### config.mk
export PLATFORM = asap7
export DESIGN_NAME = dut
export DESIGN_NICKNAME = d
export VERILOG_FILES = /design/src/rtl/dut_pkg.sv /design/src/rtl/dut_nand_cell.sv /design/src/rtl/dut.sv
export SDC_FILE = /design/constraint.sdc
export NUM_CORES = 1
export LEC_CHECK = 0
export BUFFER_PORTS_ARGS = -buffer_cell BUFx2_ASAP7_75t_R
export CORE_AREA = 1 1 5.1 5.3
export CORNER = WC
export DETAILED_ROUTE_END_ITERATION = 7
export DIE_AREA = 0 0 6.1 6.3
export PLACE_DENSITY = 0.64
export SLEW_MARGIN = 0
export SYNTH_ARGS = -nofsm -noshare
export SYNTH_HDL_FRONTEND = slang
export SYNTH_SLANG_ARGS = --single-unit
### constraint.sdc
# times in ps, capacitances in fF
create_clock -name clk -period 180 [get_ports clk]
set_clock_uncertainty 5 [all_clocks]
set_input_delay 45 -clock clk [delete_from_list [all_inputs] [get_ports clk]]
set_output_delay 45 -clock clk [all_outputs]
set_load 10 [all_outputs]
### src/rtl/dut_pkg.sv
// ============================================================================
// Module      : dut_pkg
// Description : Shared constants and types for the registered NAND datapath.
// Revision    : 1.0 - initial release
// ============================================================================
`default_nettype none

package dut_pkg;

  // Default operand/result width of the datapath.
  localparam int DUT_DEFAULT_WIDTH = 8;

  // Value every result bit takes while reset is asserted.
  localparam logic [DUT_DEFAULT_WIDTH-1:0] DUT_OUT_RESET = '0;

  // Word of the default datapath width.
  typedef logic [DUT_DEFAULT_WIDTH-1:0] dut_word_t;

endpackage : dut_pkg

`default_nettype wire

### src/rtl/dut_nand_cell.sv
// ============================================================================
// Module      : dut_nand_cell
// Description : One result bit: two-input NAND feeding an async-reset flop.
// Revision    : 1.0 - initial release
// ============================================================================
`default_nettype none

module dut_nand_cell
  import dut_pkg::*;
#(
  parameter logic RESET_VAL = DUT_OUT_RESET[0]
) (
  input  logic clk,
  input  logic reset,
  input  logic a,
  input  logic b,
  output logic q
);

  logic nand_val;

  assign nand_val = ~(a & b);

  // Capture the NAND of this bit pair on every edge; reset clears it at once.
  always_ff @(posedge clk or posedge reset) begin
    if (reset) begin
      q <= RESET_VAL;
    end else begin
      q <= nand_val;
    end
  end

endmodule : dut_nand_cell

`default_nettype wire

### src/rtl/dut.sv
// ============================================================================
// Module      : dut
// Description : Registered bitwise NAND of two WIDTH-bit operands, one clock
//               of latency. Defining DUT_PARITY_EN adds a registered parity
//               output (out_par) equal to the XOR of the loaded result.
// Revision    : 1.0 - initial release
// ============================================================================
`default_nettype none

module dut
  import dut_pkg::*;
#(
  parameter int WIDTH = DUT_DEFAULT_WIDTH
) (
  input  logic             clk,
  input  logic             reset,
  input  logic [WIDTH-1:0] a,
  input  logic [WIDTH-1:0] b,
  output logic [WIDTH-1:0] out
`ifdef DUT_PARITY_EN
  ,
  output logic             out_par
`endif
);

  // Each bit is an independent cell; there is no cross-bit interaction.
  generate
    for (genvar i = 0; i < WIDTH; i++) begin : g_bit
      dut_nand_cell #(
        .RESET_VAL (1'b0)
      ) u_cell (
        .clk   (clk),
        .reset (reset),
        .a     (a[i]),
        .b     (b[i]),
        .q     (out[i])
      );
    end
  endgenerate

`ifdef DUT_PARITY_EN
  logic [WIDTH-1:0] nand_next;
  logic             par_next;

  // Parity is taken from the value the cells are about to load, so it lands
  // on the same edge as the result it describes.
  assign nand_next = ~(a & b);
  assign par_next  = ^nand_next;

  // Register parity alongside the result; reset clears it asynchronously.
  always_ff @(posedge clk or posedge reset) begin
    if (reset) begin
      out_par <= 1'b0;
    end else begin
      out_par <= par_next;
    end
  end
`endif

endmodule : dut

`default_nettype wire

### asap7_excerpts/config.mk
# Excerpt of asap7/config.mk
# The design's config.mk overrides what is set with ?=.
export DONT_USE_CELLS          = *x1p*_ASAP7* *xp*_ASAP7*
export DONT_USE_CELLS          += SDF* ICG*
export IO_PLACER_H             ?= M4
export IO_PLACER_V             ?= M5
export MIN_ROUTING_LAYER       ?= M2
export MIN_CLK_ROUTING_LAYER   ?= M4
export MAX_ROUTING_LAYER       ?= M7
### asap7_excerpts/tech.lef
# Excerpt of asap7/lef/asap7_tech_1x_201209.lef
LAYER M2
  TYPE ROUTING ;
  DIRECTION HORIZONTAL ;
  WIDTH 0.018 ;
  PITCH 0.045 0.036 ;
END M2
LAYER M3
  TYPE ROUTING ;
  DIRECTION VERTICAL ;
  PITCH 0.036 ;
  WIDTH 0.018 ;
END M3
LAYER M4
  TYPE ROUTING ;
  DIRECTION HORIZONTAL ;
  PITCH 0.048 ;
  WIDTH 0.024 ;
END M4
LAYER M5
  TYPE ROUTING ;
  DIRECTION VERTICAL ;
  PITCH 0.048 ;
  WIDTH 0.024 ;
END M5
LAYER M6
  TYPE ROUTING ;
  DIRECTION HORIZONTAL ;
  PITCH 0.064 ;
  WIDTH 0.032 ;
END M6
LAYER M7
  TYPE ROUTING ;
  DIRECTION VERTICAL ;
  PITCH 0.064 ;
  WIDTH 0.032 ;
  TYPE ROUTING ;
  DIRECTION VERTICAL ;
END M7
# Excerpt of asap7/lef/asap7sc7p5t_28_R_1x_220121a.lef
SITE asap7sc7p5t
  CLASS CORE ;
  SIZE 0.054 BY 0.270 ;
END asap7sc7p5t
### asap7_excerpts/setRC.tcl
# Excerpt of asap7/setRC.tcl
# kohm/um and fF/um, for estimates until the routed wires are extracted.
set_layer_rc -layer M2 -resistance 4.62311E-02 -capacitance 1.84542E-01
set_layer_rc -layer M3 -resistance 3.63251E-02 -capacitance 1.53955E-01
set_layer_rc -layer M4 -resistance 2.03083E-02 -capacitance 1.89434E-01
set_layer_rc -layer M5 -resistance 1.93005E-02 -capacitance 1.71593E-01
set_layer_rc -layer M6 -resistance 1.18619E-02 -capacitance 1.76146E-01
set_layer_rc -layer M7 -resistance 1.25311E-02 -capacitance 1.47030E-01
set_wire_rc -signal -resistance 3.23151E-02 -capacitance 1.73323E-01
set_wire_rc -clock -resistance 5.13971E-02 -capacitance 1.44549E-01
### asap7_excerpts/cells.lib
/* Excerpt of the cell library that the flow read, with its values unchanged. Cells: for some kinds
   of gate, the type with the most total area after synthesis of run 1. Some cells of the worst
   setup path after synthesis of run 1 are included. Some of that path's arcs have their delay
   table, in full. All files have the units and conditions of the first. Everything else is left
   out. */
/* asap7/lib/NLDM/asap7sc7p5t_INVBUF_RVT_SS_nldm_220122.lib.gz */
library (asap7sc7p5t_INVBUF_RVT_SS_nldm_211120) {
  delay_model : table_lookup;
  capacitive_load_unit (1,ff);
  leakage_power_unit : "1pW";
  time_unit : "1ps";
  voltage_unit : "1V";
  input_threshold_pct_fall : 50;
  input_threshold_pct_rise : 50;
  nom_temperature : 100;
  nom_voltage : 0.63;
  output_threshold_pct_fall : 50;
  output_threshold_pct_rise : 50;
  slew_lower_threshold_pct_fall : 10;
  slew_lower_threshold_pct_rise : 10;
  slew_upper_threshold_pct_fall : 90;
  slew_upper_threshold_pct_rise : 90;
  operating_conditions (PVT_0P63V_100C) {
    process : 1;
    temperature : 100;
    voltage : 0.63;
  }
  lu_table_template (delay_template_7x7_x1) {
    variable_1 : input_net_transition;
    variable_2 : total_output_net_capacitance;
  }
  cell (BUFx2_ASAP7_75t_R) {
    area : 0.0729;
    leakage_power () {
      value : 1885.9;
    }
    pin (Y) {
      direction : output;
      function : "A";
      timing () {
        related_pin : "A";
        timing_sense : positive_unate;
        timing_type : combinational;
        cell_rise (delay_template_7x7_x1) {
          index_1 ("5, 10, 20, 40, 80, 160, 320");
          index_2 ("1.44, 2.88, 5.76, 11.52, 23.04, 46.08, 92.16");
          values ( \
            "24.4071, 29.7048, 39.3654, 58.0474, 95.0163, 168.819, 316.285", \
            "26.3042, 31.6256, 41.1868, 59.9505, 96.839, 170.67, 318.201", \
            "29.897, 35.1704, 44.8399, 63.53, 100.531, 174.337, 321.807", \
            "36.702, 41.9959, 51.6744, 70.2806, 107.291, 181.112, 328.579", \
            "46.8935, 52.3365, 62.1418, 80.8792, 117.768, 191.583, 339.081", \
            "60.9308, 66.7068, 76.5867, 95.437, 132.318, 205.994, 353.48", \
            "79.8397, 86.3696, 96.8407, 115.442, 152.355, 226.391, 373.977" \
          );
        }
      }
    }
    pin (A) {
      direction : input;
      capacitance : 0.5065;
    }
  }
}
/* asap7/lib/NLDM/asap7sc7p5t_SEQ_RVT_SS_nldm_220123.lib */
library (asap7sc7p5t_SEQ_RVT_SS_nldm_220123) {
  lu_table_template (delay_template_7x7) {
    variable_1 : input_net_transition;
    variable_2 : total_output_net_capacitance;
  }
  cell (DFFASRHQNx1_ASAP7_75t_R) {
    area : 0.37908;
    leakage_power () {
      value : 4004.39;
    }
    pin (QN) {
      direction : output;
      function : "IQN";
      timing () {
        related_pin : "CLK";
        timing_sense : non_unate;
        timing_type : rising_edge;
        cell_fall (delay_template_7x7) {
          index_1 ("5, 10, 20, 40, 80, 160, 320");
          index_2 ("0.72, 1.44, 2.88, 5.76, 11.52, 23.04, 46.08");
          values ( \
            "80.3453, 89.6984, 103.894, 124.444, 157.11, 215.258, 327.35", \
            "82.1774, 91.5516, 105.75, 126.286, 158.988, 217.08, 329.112", \
            "85.879, 95.2297, 109.433, 129.978, 162.66, 220.817, 332.963", \
            "92.7843, 102.134, 116.347, 136.878, 169.595, 227.733, 339.94", \
            "103.8, 113.186, 127.4, 147.952, 180.674, 238.76, 350.848", \
            "119.48, 128.851, 143.06, 163.615, 196.357, 254.443, 366.515", \
            "141.763, 151.05, 165.217, 185.76, 218.484, 276.574, 388.898" \
          );
        }
      }
    }
    pin (CLK) {
      direction : input;
      capacitance : 0.433982;
    }
    pin (D) {
      direction : input;
      capacitance : 0.527811;
    }
    pin (RESETN) {
      direction : input;
      capacitance : 0.704025;
    }
    pin (SETN) {
      direction : input;
      capacitance : 1.02641;
    }
    ff (IQN,IQNN) {
      clear : "!SETN";
      clocked_on : "CLK";
      next_state : "!D";
      preset : "!RESETN";
    }
  }
}
/* asap7/lib/NLDM/asap7sc7p5t_SIMPLE_RVT_SS_nldm_211120.lib.gz */
library (asap7sc7p5t_SIMPLE_RVT_SS_nldm_211120) {
  cell (NAND2x2_ASAP7_75t_R) {
    area : 0.1458;
    leakage_power () {
      value : 2039.79;
    }
    pin (Y) {
      direction : output;
      function : "(!A) + (!B)";
    }
    pin (A) {
      direction : input;
      capacitance : 1.79122;
    }
    pin (B) {
      direction : input;
      capacitance : 1.91095;
    }
  }
}
; Word-level counts from Yosys, hierarchy flattened
; Index checks and enable logic that the tools add are counted.
[op_classes]
n_bitwise = 16
[op_table]
columns = op, count
row1 = $and 1x1->1, 8
row2 = $not 1->1, 8
[word_totals]
regBits = 8
inputBits = 18
output_inout_bits = 8
elab_cells = 24

; Logic depth before layout (Yosys ltp)
; Gate-level depths: netlist of run 1.
[depth]
ltp_word = 2
mapped_depth = 2
mapped_depth_nobuf = 1

; Cells and area by module
; A second synthesis of run 1 with hierarchy kept.
[hier_totals]
hier_cells = 40
area_unflattened_um2 = 5.482
[modules_own_cells]
columns = module, instances, cells_each, area_each_um2, seq_area_each_um2
row1 = dut_nand_cell, 8, 5, 0.685, 0.379

; Worst setup path after synthesis of run 1
; OpenSTA, ideal clock, no wires.
[synth_timing]
path_type = register -> output
start = reg g_bit[0].u_cell.q
end = out out[0]
arrival_ps = 155.6
t_required_ps = 130.0
slack_ps = -25.6
stages_incl_launch_ff = 3
n_path_buf = 1
cell_sequence = DFFASRHQNx1 > INVx2 > BUFx2
[synth_lines]
columns = item, line_no
row1 = "start, declared", dut_nand_cell.sv:17  ; output logic q
row2 = "start signal, assigned", dut_nand_cell.sv:29  ; q <= nand_val;
row3 = "end, declared", dut.sv:19  ; output logic [WIDTH-1:0] out
; No word-level cell between the ends.

; Final worst setup path of run 1
[layout_timing]
start = reg g_bit[1].u_cell.q
end = out out[1]
[layout_lines]
columns = item, line_no
row1 = "start, declared", dut_nand_cell.sv:17
row2 = "start signal, assigned", dut_nand_cell.sv:29
; No word-level cell between the ends.

; Use of the excerpt's cells after synthesis of run 1
[synth_cell_usage]
columns = cell_type, count, total_area_um2
row1 = DFFASRHQNx1, 8, 3.033
row2 = NAND2x2, 8, 1.166
row3 = BUFx2, 8, 0.583
row4 = types not in the excerpt (2), 10, 0.569
row5 = total, 34, 5.351

; Worst setup path after synthesis of run 1, arc by arc
; OpenSTA, ideal clock, no wires.
[synth_path_start]
path_type = register -> output
launch_clk_at_ps = 0.0
[synth_arcs]
columns = cell_type, pins, edges, input_slew_ps, load_fF, arc_delay_ps, t_out_ps
row1 = DFFASRHQNx1, CLK -> QN, rise -> fall, 0.0, 1.11, 83.5, 83.5
row2 = INVx2, A -> Y, fall -> rise, 40.3, 0.51, 14.6, 98.2
row3 = BUFx2, A -> Y, rise -> rise, 16.7, 10.00, 57.4, 155.6
[synth_path_end]
arrival_ps = 155.6
t_required_ps = 130.0
slack_ps = -25.6

==> impl_metrics.csv, run 1 <==
group,metric,value,unit
detailed_routing,drcViolationCount,0,
worst_setup_path,arrival,201,ps
layout,syn_to_final_growth,83.4,%
placed_design,routabilityCongestion,0.473,
layout,reg_top3,"g_bit.u_cell.q x8",
synth,synth-seq-cells,8,
detailed_routing,drt_iter0_markers,0,
die,chipHeight,6.30,microns
synth,synth.top_cells.by_area,"DFFASRHQNx1 (57%), NAND2x2 (22%), BUFx2 (11%)",
synth,postSynth.asyncResetShare,100,%
detailed_routing,total_routed_wirelength,85,microns
layout,register_with_the_most_flip_flops,"g_bit.u_cell.q",
timing,slew-limit-headroom,84.0,%
synth,yosysTopAreaCell,"DFFASRHQNx1",
timing,final.period_utilization,140,%
placed_design,post_place_instance_area,7.77,sq um
timing,final-setup-viol-count,8,
timing,transition_time_of_the_tightest_slew_check_pin,51.1,ps
die,design.die.area,38.4,sq um
layout,final_cell_area,9.81,sq um
timing,report.final.slew_viol_count,0,
synth,netlist_area,5.35,sq um
worst_setup_path,path_cells,"INVx2 -> BUFx6f",
worst_setup_path,timing.critical_path.required,130,ps
clock_network,cts_tree,"done",
synth,synth_top_flop_cell,"DFFASRHQNx1",
placed_design,placement.io_buffers,25,
detailed_routing,routed_via_density,3.69,
status,run_status,"finished with violations",
synth,synth_largest_type_area_fraction,56.7,%
placed_design,detailed_place_hpwl,76.5,microns
clock_network,clock_sink_count,8,
synth,synthMostInstantiatedCell,"INVx2",
die,top_level_pins,26,
worst_setup_path,critical_path.max_stage_delay,94,ps
clock_network,cts_buffers,3,
clock_network,postCtsSetupRepairBufs,0,
placed_design,pre_cts_setup_slack,-30.8,ps
synth,synthDistinctLibCells,5,
power_and_ir_drop,power_density_over_cell_area,9720,mW/mm^2
timing,period_needed,251,ps
layout,finish.net_count,98,
global_route,grt_max_degree,9,
global_route,grt_pass1_vias,447,
die,floorplan.initialDensity,32.6,%
die,floorplan.core_area,16.4,sq um
worst_setup_path,timing.setup.critical_path_class,"reg2out",
die,row_count,15,
synth,ys_seq_area_share,56.7,%
layout,largest_reg_flops,8,
timing,layout_setup_ws,-71.4,ps
detailed_routing,drt_pre_antenna_iters,1,
worst_setup_path,worst_setup_path_end_kind,"primary output",
job,cap_viol_max_count,0,
detailed_routing,dr_total_vias,398,
clock_network,h-tree-depth,1,
die,chipWidth,6.10,microns
power_and_ir_drop,static-leakage-power,96.3,nW
worst_setup_path,critical_path.startpoint_type,"flip-flop",
worst_setup_path,crit_path_max_fo,1,
global_route,grt-ovfl-total,0,
status,violations,"setup timing",
timing,grt_setup_unrepaired,"true",
worst_hold_path,hold_class,"in2async",
global_route,overall_global_routing_usage,3.46,%
synth,yosys-top-cells-count,"INVx2 (9), BUFx2 (8), DFFASRHQNx1 (8), NAND2x2 (8), TIEHIx1 (1)",
synth,synthCells,34,
synth,yosysWarningCount,1,
clock_network,clockBufferDepth,2,
timing,finalHoldWorstSlack,22.3,ps
worst_setup_path,critPathTopFamily,"flip-flops",
clock_network,clk_pin_slew_worst_paths,22,ps
worst_setup_path,critPathBufInv,2,
detailed_routing,post_drt_wl_per_cell,0.787,microns
global_route,grt_first_pass_wirelength,160,microns
timing,fmax,3.98,GHz
synth,synth_area_per_cell,0.157,sq um
layout,drive_gt1_share,79.5,%
clock_network,clock-root-buffer,"BUFx2",
layout,final.fill_count,100,
worst_setup_path,cp_slowest_cell,"DFFASRHQNx1",
detailed_routing,final_antenna_net_count,0,
timing,hold_viol,0,
layout,antenna_cell_count,0,
power_and_ir_drop,max_ir_drop_vdd,2.60,mV
## metal layers
| layer | routed length (microns) | track usage, % | vias to the layer above | share of wire [%] |
|---|---|---|---|---|
| M1 | - | - | 164 | - |
| M2 | 21 | 4.70 | 188 | 25 |
| M3 | 39 | 6.27 | 32 | 46 |
| M4 | 14 | 3.10 | 14 | 16 |
| M5 | 10 | 3.26 | 0 | 12 |
| M6 | 0 | 0 | 0 | 0 |
| M7 | 0 | 0 | - | 0 |
## stage by stage
stage | cells | TNS [ps] | utilization [%] | power (mW)
6_report | 108 | -552 | 59.8 | 0.0953
5_1_grt | 108 | -604 | 59.8 | 0.0983
4_1_cts | 108 | -556 | 59.8 | 0.0959
3_5_place_dp | 88 | -225 | 47.4 | 0.0625
3_3_place_gp | 88 | -219 | 47.4 | 0.0623
2_1_floorplan | 41 | -47.8 | - | 0.0583
## worst max path at each step
stage	start	endpoint	slack, ps	depth (start not counted)
after floorplan	g_bit[0].u_cell.q	out[0]	-6	2
after global placement	g_bit[3].u_cell.q	out[3]	-28	2
after detailed placement	g_bit[4].u_cell.q	out[4]	-31	2
after CTS	g_bit[4].u_cell.q	out[4]	-72	2
after global routing	g_bit[1].u_cell.q	out[1]	-79	2
final	g_bit[1].u_cell.q	out[1]	-71	2
## cell families (layout without fill, tap and decap cells)
family                 Yosys count  count (layout)  share of synthesized area [%]
buffers and inverters           17              54                           20.7
DFF                              8               8                           56.7
and+or+nand+nor                  8               8                           21.8
other                            1               8                          0.817
## worst min-delay path: stages
cell   delay, ps
BUFx2         23
BUFx2         27
INVx2         25
## report_power, final
part | internal (mW) | switching, mW | total [mW]
clock network | 0.0132 | 0.0123 | 0.0255
logic | 0.0143 | 0.0168 | 0.0311
registers | 0.0377 | 0.00105 | 0.0388
total | 0.0651 | 0.0301 | 0.0953
## final cells by class
class                           count  area [sq um]  area share, %
Inverter                            9         0.525           5.35
Tap cell                           30         0.875           8.92
Sequential cell                     8          3.03           30.9
Multi-Input combinational cell      8          1.17           11.9
Tie cell                            8         0.350           3.57
Clock buffer                        3         0.219           2.23
Timing Repair Buffer               42          3.65           37.1
## cells in the final DEF (no fill, tap or decap), drive strengths merged
cell,Yosys,final
BUF,8,45
TIEHI,1,8
INV,9,9
NAND2,8,8
DFFASRHQN,8,8
## repair_timing
action / 4_1_cts / 5_1_grt
hold endpoints to repair: 16 / 0
pin swaps: 0 / 0
resized for setup: 24 / 0
cloned: 0 / 0
setup endpoints to repair: 8 / 8
hold buffers: 17 / 0
(Power assumes the default switching activity.)
==> inputs of run 2 (changes only) <==
--- a/config.mk
+++ b/config.mk
@@ -11,6 +11,7 @@
 export DETAILED_ROUTE_END_ITERATION = 7
 export DIE_AREA = 0 0 6.1 6.3
 export PLACE_DENSITY = 0.64
+export RECOVER_POWER = 50
 export SLEW_MARGIN = 0
 export SYNTH_ARGS = -nofsm -noshare
 export SYNTH_HDL_FRONTEND = slang
==> run 2 against run 1 <==
The flow still finishes with violations (setup timing). Worst setup slack stayed put. Non-clock buffer count stayed put. Clock power about the same. Global-route usage did not move. Wire length unchanged. Critical path depth did not move. Worst hold slack improved by 0.096 ps. Final area down 0.15%. Critical path type unchanged. Critical endpoint unchanged. Largest cell class unchanged.
==> impl_metrics.csv, run 2 (same netlist as run 1, synthesis figures left out) <==
group,metric,value,unit
status,run_status,"finished with violations",
status,violations,"setup timing",
clock_network,clockBufferDepth,2,
layout,drive_gt1_share,78.2,%
global_route,grt_max_degree,9,
detailed_routing,routed_via_density,3.69,
clock_network,clk_pin_slew_worst_paths,22,ps
clock_network,clock_sink_count,8,
clock_network,cts_tree,"done",
global_route,grt_first_pass_wirelength,160,microns
placed_design,placement.io_buffers,25,
die,chipWidth,6.10,microns
die,chipHeight,6.30,microns
worst_hold_path,min_from,"a[3]",
placed_design,post_place_instance_area,7.77,sq um
clock_network,clock-root-buffer,"BUFx2",
timing,report.final.slew_viol_count,0,
timing,period_needed,251,ps
placed_design,numPlacedInstances,88,
timing,fmax,3.98,GHz
layout,finish.net_count,98,
layout,register_with_the_most_flip_flops,"g_bit.u_cell.q",
timing,finalHoldWorstSlack,22.4,ps
timing,layout_setup_ws,-71.4,ps
worst_setup_path,timing.critical_path.required,130,ps
timing,hold_viol,0,
detailed_routing,post_drt_wl_per_cell,0.787,microns
detailed_routing,dr_total_vias,398,
detailed_routing,drcViolationCount,0,
global_route,overall_global_routing_usage,3.46,%
layout,utilization,59.7,%
worst_hold_path,worst_hold_path.num_cells,3,
detailed_routing,drt_iter0_markers,0,
layout,largest_reg_flops,8,
die,floorplan.core_area,16.4,sq um
die,floorplan.initialDensity,32.6,%
power_and_ir_drop,max_ir_drop_vdd,2.60,mV
layout,reg_top3,"g_bit.u_cell.q x8",
die,design.die.area,38.4,sq um
worst_setup_path,arrival,201,ps
timing,setup-tns-final,-552,ps
detailed_routing,total_routed_wirelength,85,microns
timing,transition_time_of_the_tightest_slew_check_pin,101,ps
detailed_routing,drt_pre_antenna_iters,1,
timing,final-setup-viol-count,8,
worst_setup_path,timing.setup.critical_path_class,"reg2out",
power_and_ir_drop,power.total,0.0953,mW
global_route,grt-ovfl-total,0,
die,top_level_pins,26,
power_and_ir_drop,power_density_over_cell_area,9720,mW/mm^2
worst_setup_path,crit_path_max_fo,1,
worst_hold_path,timing.hold.worst_endpoint,"g_bit[3].u_cell.q",
detailed_routing,final_antenna_net_count,0,
timing,final.period_utilization,140,%
clock_network,postCtsSetupRepairBufs,0,
worst_setup_path,worst_setup_path_end_kind,"primary output",
clock_network,h-tree-depth,1,
layout,antenna_cell_count,0,
placed_design,pre_cts_setup_slack,-30.8,ps
power_and_ir_drop,static-leakage-power,96.0,nW
timing,slew-limit-headroom,68.5,%
worst_hold_path,hold_class,"in2reg",
worst_setup_path,critical_path.startpoint_type,"flip-flop",
layout,layout.cells.non_filler,108,
global_route,grt_pass1_vias,447,
die,row_count,15,
placed_design,routabilityCongestion,0.473,
clock_network,cts_buffers,3,
layout,layout.cells.most_common,"BUFx2",
job,cap_viol_max_count,0,
layout,syn_to_final_growth,83.1,%
timing,grt_setup_unrepaired,"true",
placed_design,detailed_place_hpwl,76.5,microns
layout,final_cell_area,9.80,sq um
run 2: cell types whose count changed in the layout (fill, tap and decap cells not counted):
cell	delta
INVx1	+1
INVx2	-1
run 2: power breakdown:
group / leakage [nW] / total, mW / internal, mW / switching [mW]
clock network: 2.83 / 0.0255 / 0.0132 / 0.0123
registers: 22.5 / 0.0388 / 0.0377 / 0.00105
logic: 70.6 / 0.0310 / 0.0142 / 0.0167
total: 96.0 / 0.0953 / 0.0651 / 0.0300
run 2: worst max path at each step:
stage | from | to | cells after the start
2_1_floorplan | g_bit[0].u_cell.q | out[0] | 2
3_3_place_gp | g_bit[3].u_cell.q | out[3] | 2
3_5_place_dp | g_bit[4].u_cell.q | out[4] | 2
4_1_cts | g_bit[4].u_cell.q | out[4] | 2
5_1_grt | g_bit[1].u_cell.q | out[1] | 2
6_report | g_bit[1].u_cell.q | out[1] | 2
run 2: worst max-delay path: stages (launching register included):
cell	delay, ps
DFFASRHQNx1	94
INVx2	18
BUFx6f	35
run 2: repair_timing:
action	in CTS	in global routing
endpoints found under the hold margin	16	0
setup endpoints to repair	8	8
hold buffers	17	0
cloned	0	0
gates resized for setup	24	0
run 2: layer usage:
| layer | up-vias | track usage (%) | wire, microns |
|---|---|---|---|
| M4 | 14 | 3.10 | 14 |
| M7 | - | 0 | 0 |
| M2 | 188 | 4.70 | 21 |
| M6 | 0 | 0 | 0 |
| M3 | 32 | 6.27 | 39 |
| M1 | 164 | - | - |
| M5 | 0 | 3.26 | 10 |
run 2: cell type report:
class                   count  area (sq um)
clock buffers               3         0.219
fillers                   101          6.60
inverters                   9         0.510
multi-input cells           8          1.17
flip-flops and latches      8          3.03
well taps                  30         0.875
tie cells                   8         0.350
repair buffers             42          3.65
==> inputs of run 3 (changes only) <==
--- a/config.mk
+++ b/config.mk
@@ -10,7 +10,7 @@
 export CORNER = WC
 export DETAILED_ROUTE_END_ITERATION = 7
 export DIE_AREA = 0 0 6.1 6.3
-export PLACE_DENSITY = 0.64
+export PLACE_DENSITY = 0.63
 export RECOVER_POWER = 50
 export SLEW_MARGIN = 0
 export SYNTH_ARGS = -nofsm -noshare
==> run 3 against run 2 <==
The flow still finishes with violations (setup timing). Final area did not move. Global-route usage about the same. Sequential power hardly changed. Largest power group unchanged. Die area did not move. Sequential share of layout area unchanged.
==> impl_metrics.csv, run 3 (same netlist as run 1, synthesis figures left out) <==
group,metric,value,unit
die,chipHeight,6.30,microns
worst_setup_path,crit_path_max_fo,1,
die,design.die.area,38.4,sq um
detailed_routing,drcViolationCount,0,
layout,drive_gt1_share,78.2,%
layout,final.fill_count,108,
global_route,grt_max_degree,9,
worst_hold_path,hold_class,"in2reg",
timing,final-setup-viol-count,8,
layout,layout.cells.most_common,"BUFx2",
global_route,grt-ovfl-total,0,
global_route,grt_pass1_vias,420,
layout,finish.net_count,98,
timing,finalHoldWorstSlack,22.5,ps
layout,largest_reg_flops,8,
clock_network,cts_tree,"done",
detailed_routing,total_routed_wirelength,86,microns
status,run_status,"finished with violations",
global_route,overall_global_routing_usage,3.43,%
worst_hold_path,min_from,"a[4]",
layout,syn_to_final_growth,83.1,%
clock_network,clock-root-buffer,"BUFx2",
power_and_ir_drop,static-leakage-power,96.0,nW
layout,reg_top3,"g_bit.u_cell.q x8",
worst_setup_path,critical_path.startpoint_type,"flip-flop",
timing,grt_setup_unrepaired,"true",
worst_setup_path,timing.critical_path.required,130,ps
power_and_ir_drop,power.total,0.0951,mW
timing,hold_viol,0,
timing,layout_setup_ws,-69.7,ps
detailed_routing,routed_via_density,3.59,
die,chipWidth,6.10,microns
worst_setup_path,arrival,200,ps
detailed_routing,final_antenna_net_count,0,
detailed_routing,dr_total_vias,388,
clock_network,clock_sink_count,8,
worst_setup_path,worst_setup_path_end_kind,"primary output",
job,cap_viol_max_count,0,
timing,fmax,4.00,GHz
worst_setup_path,timing.setup.critical_path_class,"reg2out",
die,floorplan.initialDensity,32.6,%
detailed_routing,drt_iter0_markers,0,
die,top_level_pins,26,
layout,antenna_cell_count,0,
clock_network,h-tree-depth,1,
placed_design,placement.io_buffers,25,
clock_network,clk_pin_slew_worst_paths,22,ps
timing,slew-limit-headroom,70.6,%
global_route,grt_first_pass_wirelength,151,microns
timing,report.final.slew_viol_count,0,
timing,transition_time_of_the_tightest_slew_check_pin,94.2,ps
placed_design,routabilityCongestion,0.458,
worst_hold_path,timing.hold.worst_endpoint,"g_bit[4].u_cell.q",
layout,multi_input_area,1.17,sq um
clock_network,cts_buffers,3,
placed_design,detailed_place_hpwl,73.5,microns
timing,period_needed,250,ps
layout,regArea,3.03,sq um
die,floorplan.core_area,16.4,sq um
layout,register_with_the_most_flip_flops,"g_bit.u_cell.q",
clock_network,clockBufferDepth,2,
die,row_count,15,
status,violations,"setup timing",
timing,final.period_utilization,139,%
detailed_routing,post_drt_wl_per_cell,0.796,microns
worst_hold_path,worst_hold_path.num_cells,3,
worst_setup_path,critical_path.startpoint,"g_bit[6].u_cell.q",
power_and_ir_drop,max_ir_drop_vdd,2.32,mV
detailed_routing,drt_pre_antenna_iters,1,
power_and_ir_drop,power_density_over_cell_area,9710,mW/mm^2
[run 3: stage by stage]
step | cells | utilization (%) | setup slack [ps] | TNS, ps | area (sq um)
global route | 108 | 59.7 | -75.9 | -598 | 9.80
finish | 108 | 59.7 | -69.7 | -548 | 9.80
detailed placement | 88 | 47.4 | -28.8 | -224 | 7.77
floorplan | 41 | - | -5.97 | -47.8 | 6.24
CTS | 108 | 59.8 | -70.4 | -556 | 9.81
global placement | 88 | 47.4 | -27.6 | -218 | 7.77
[run 3: how the worst max path moves through the flow]
stage	end	cells after the start
floorplan	out[0]	2
global placement	out[3]	2
detailed placement	out[6]	2
CTS	out[6]	2
global route	out[6]	2
finish	out[6]	2
[run 3: what timing repair did]
item                                    in CTS  in global routing
gates resized for setup                     24                  0
endpoints found under the setup margin       8                  8
hold buffers                                17                  0
setup buffers                                0                  0
endpoints found under the hold margin       16                  0
gates cloned                                 0                  0
[run 3: layout make-up]
type / instances / share of cell area [%]
repair buffers: 42 / 37.2
flip-flops and latches: 8 / 31.0
clock buffers: 3 / 2.23
inverters: 9 / 5.21
multi-input cells: 8 / 11.9
well taps: 30 / 8.93
tie cells: 8 / 3.57
[run 3: routing by layer]
layer	global-route usage (%)	wire length, microns	share of wire [%]	vias up
M7	0	0	0	-
M5	4.24	14	16	0
M4	3.44	14	16	22
M3	6.35	42	49	33
M1	-	-	-	164
M2	3.23	14	16	169
M6	0	0	0	0
[run 3: where the power goes]
part,switching (mW),total [mW],internal [mW]
combinational,0.0167,0.0310,0.0142
clock,0.0122,0.0254,0.0132
sequential,0.00102,0.0388,0.0377
total,0.0299,0.0951,0.0651
[run 3: worst max-delay path, stage by stage (launching register included)]
cell and delay (ps):
DFFASRHQNx1 93, INVx2 18, BUFx6f 35
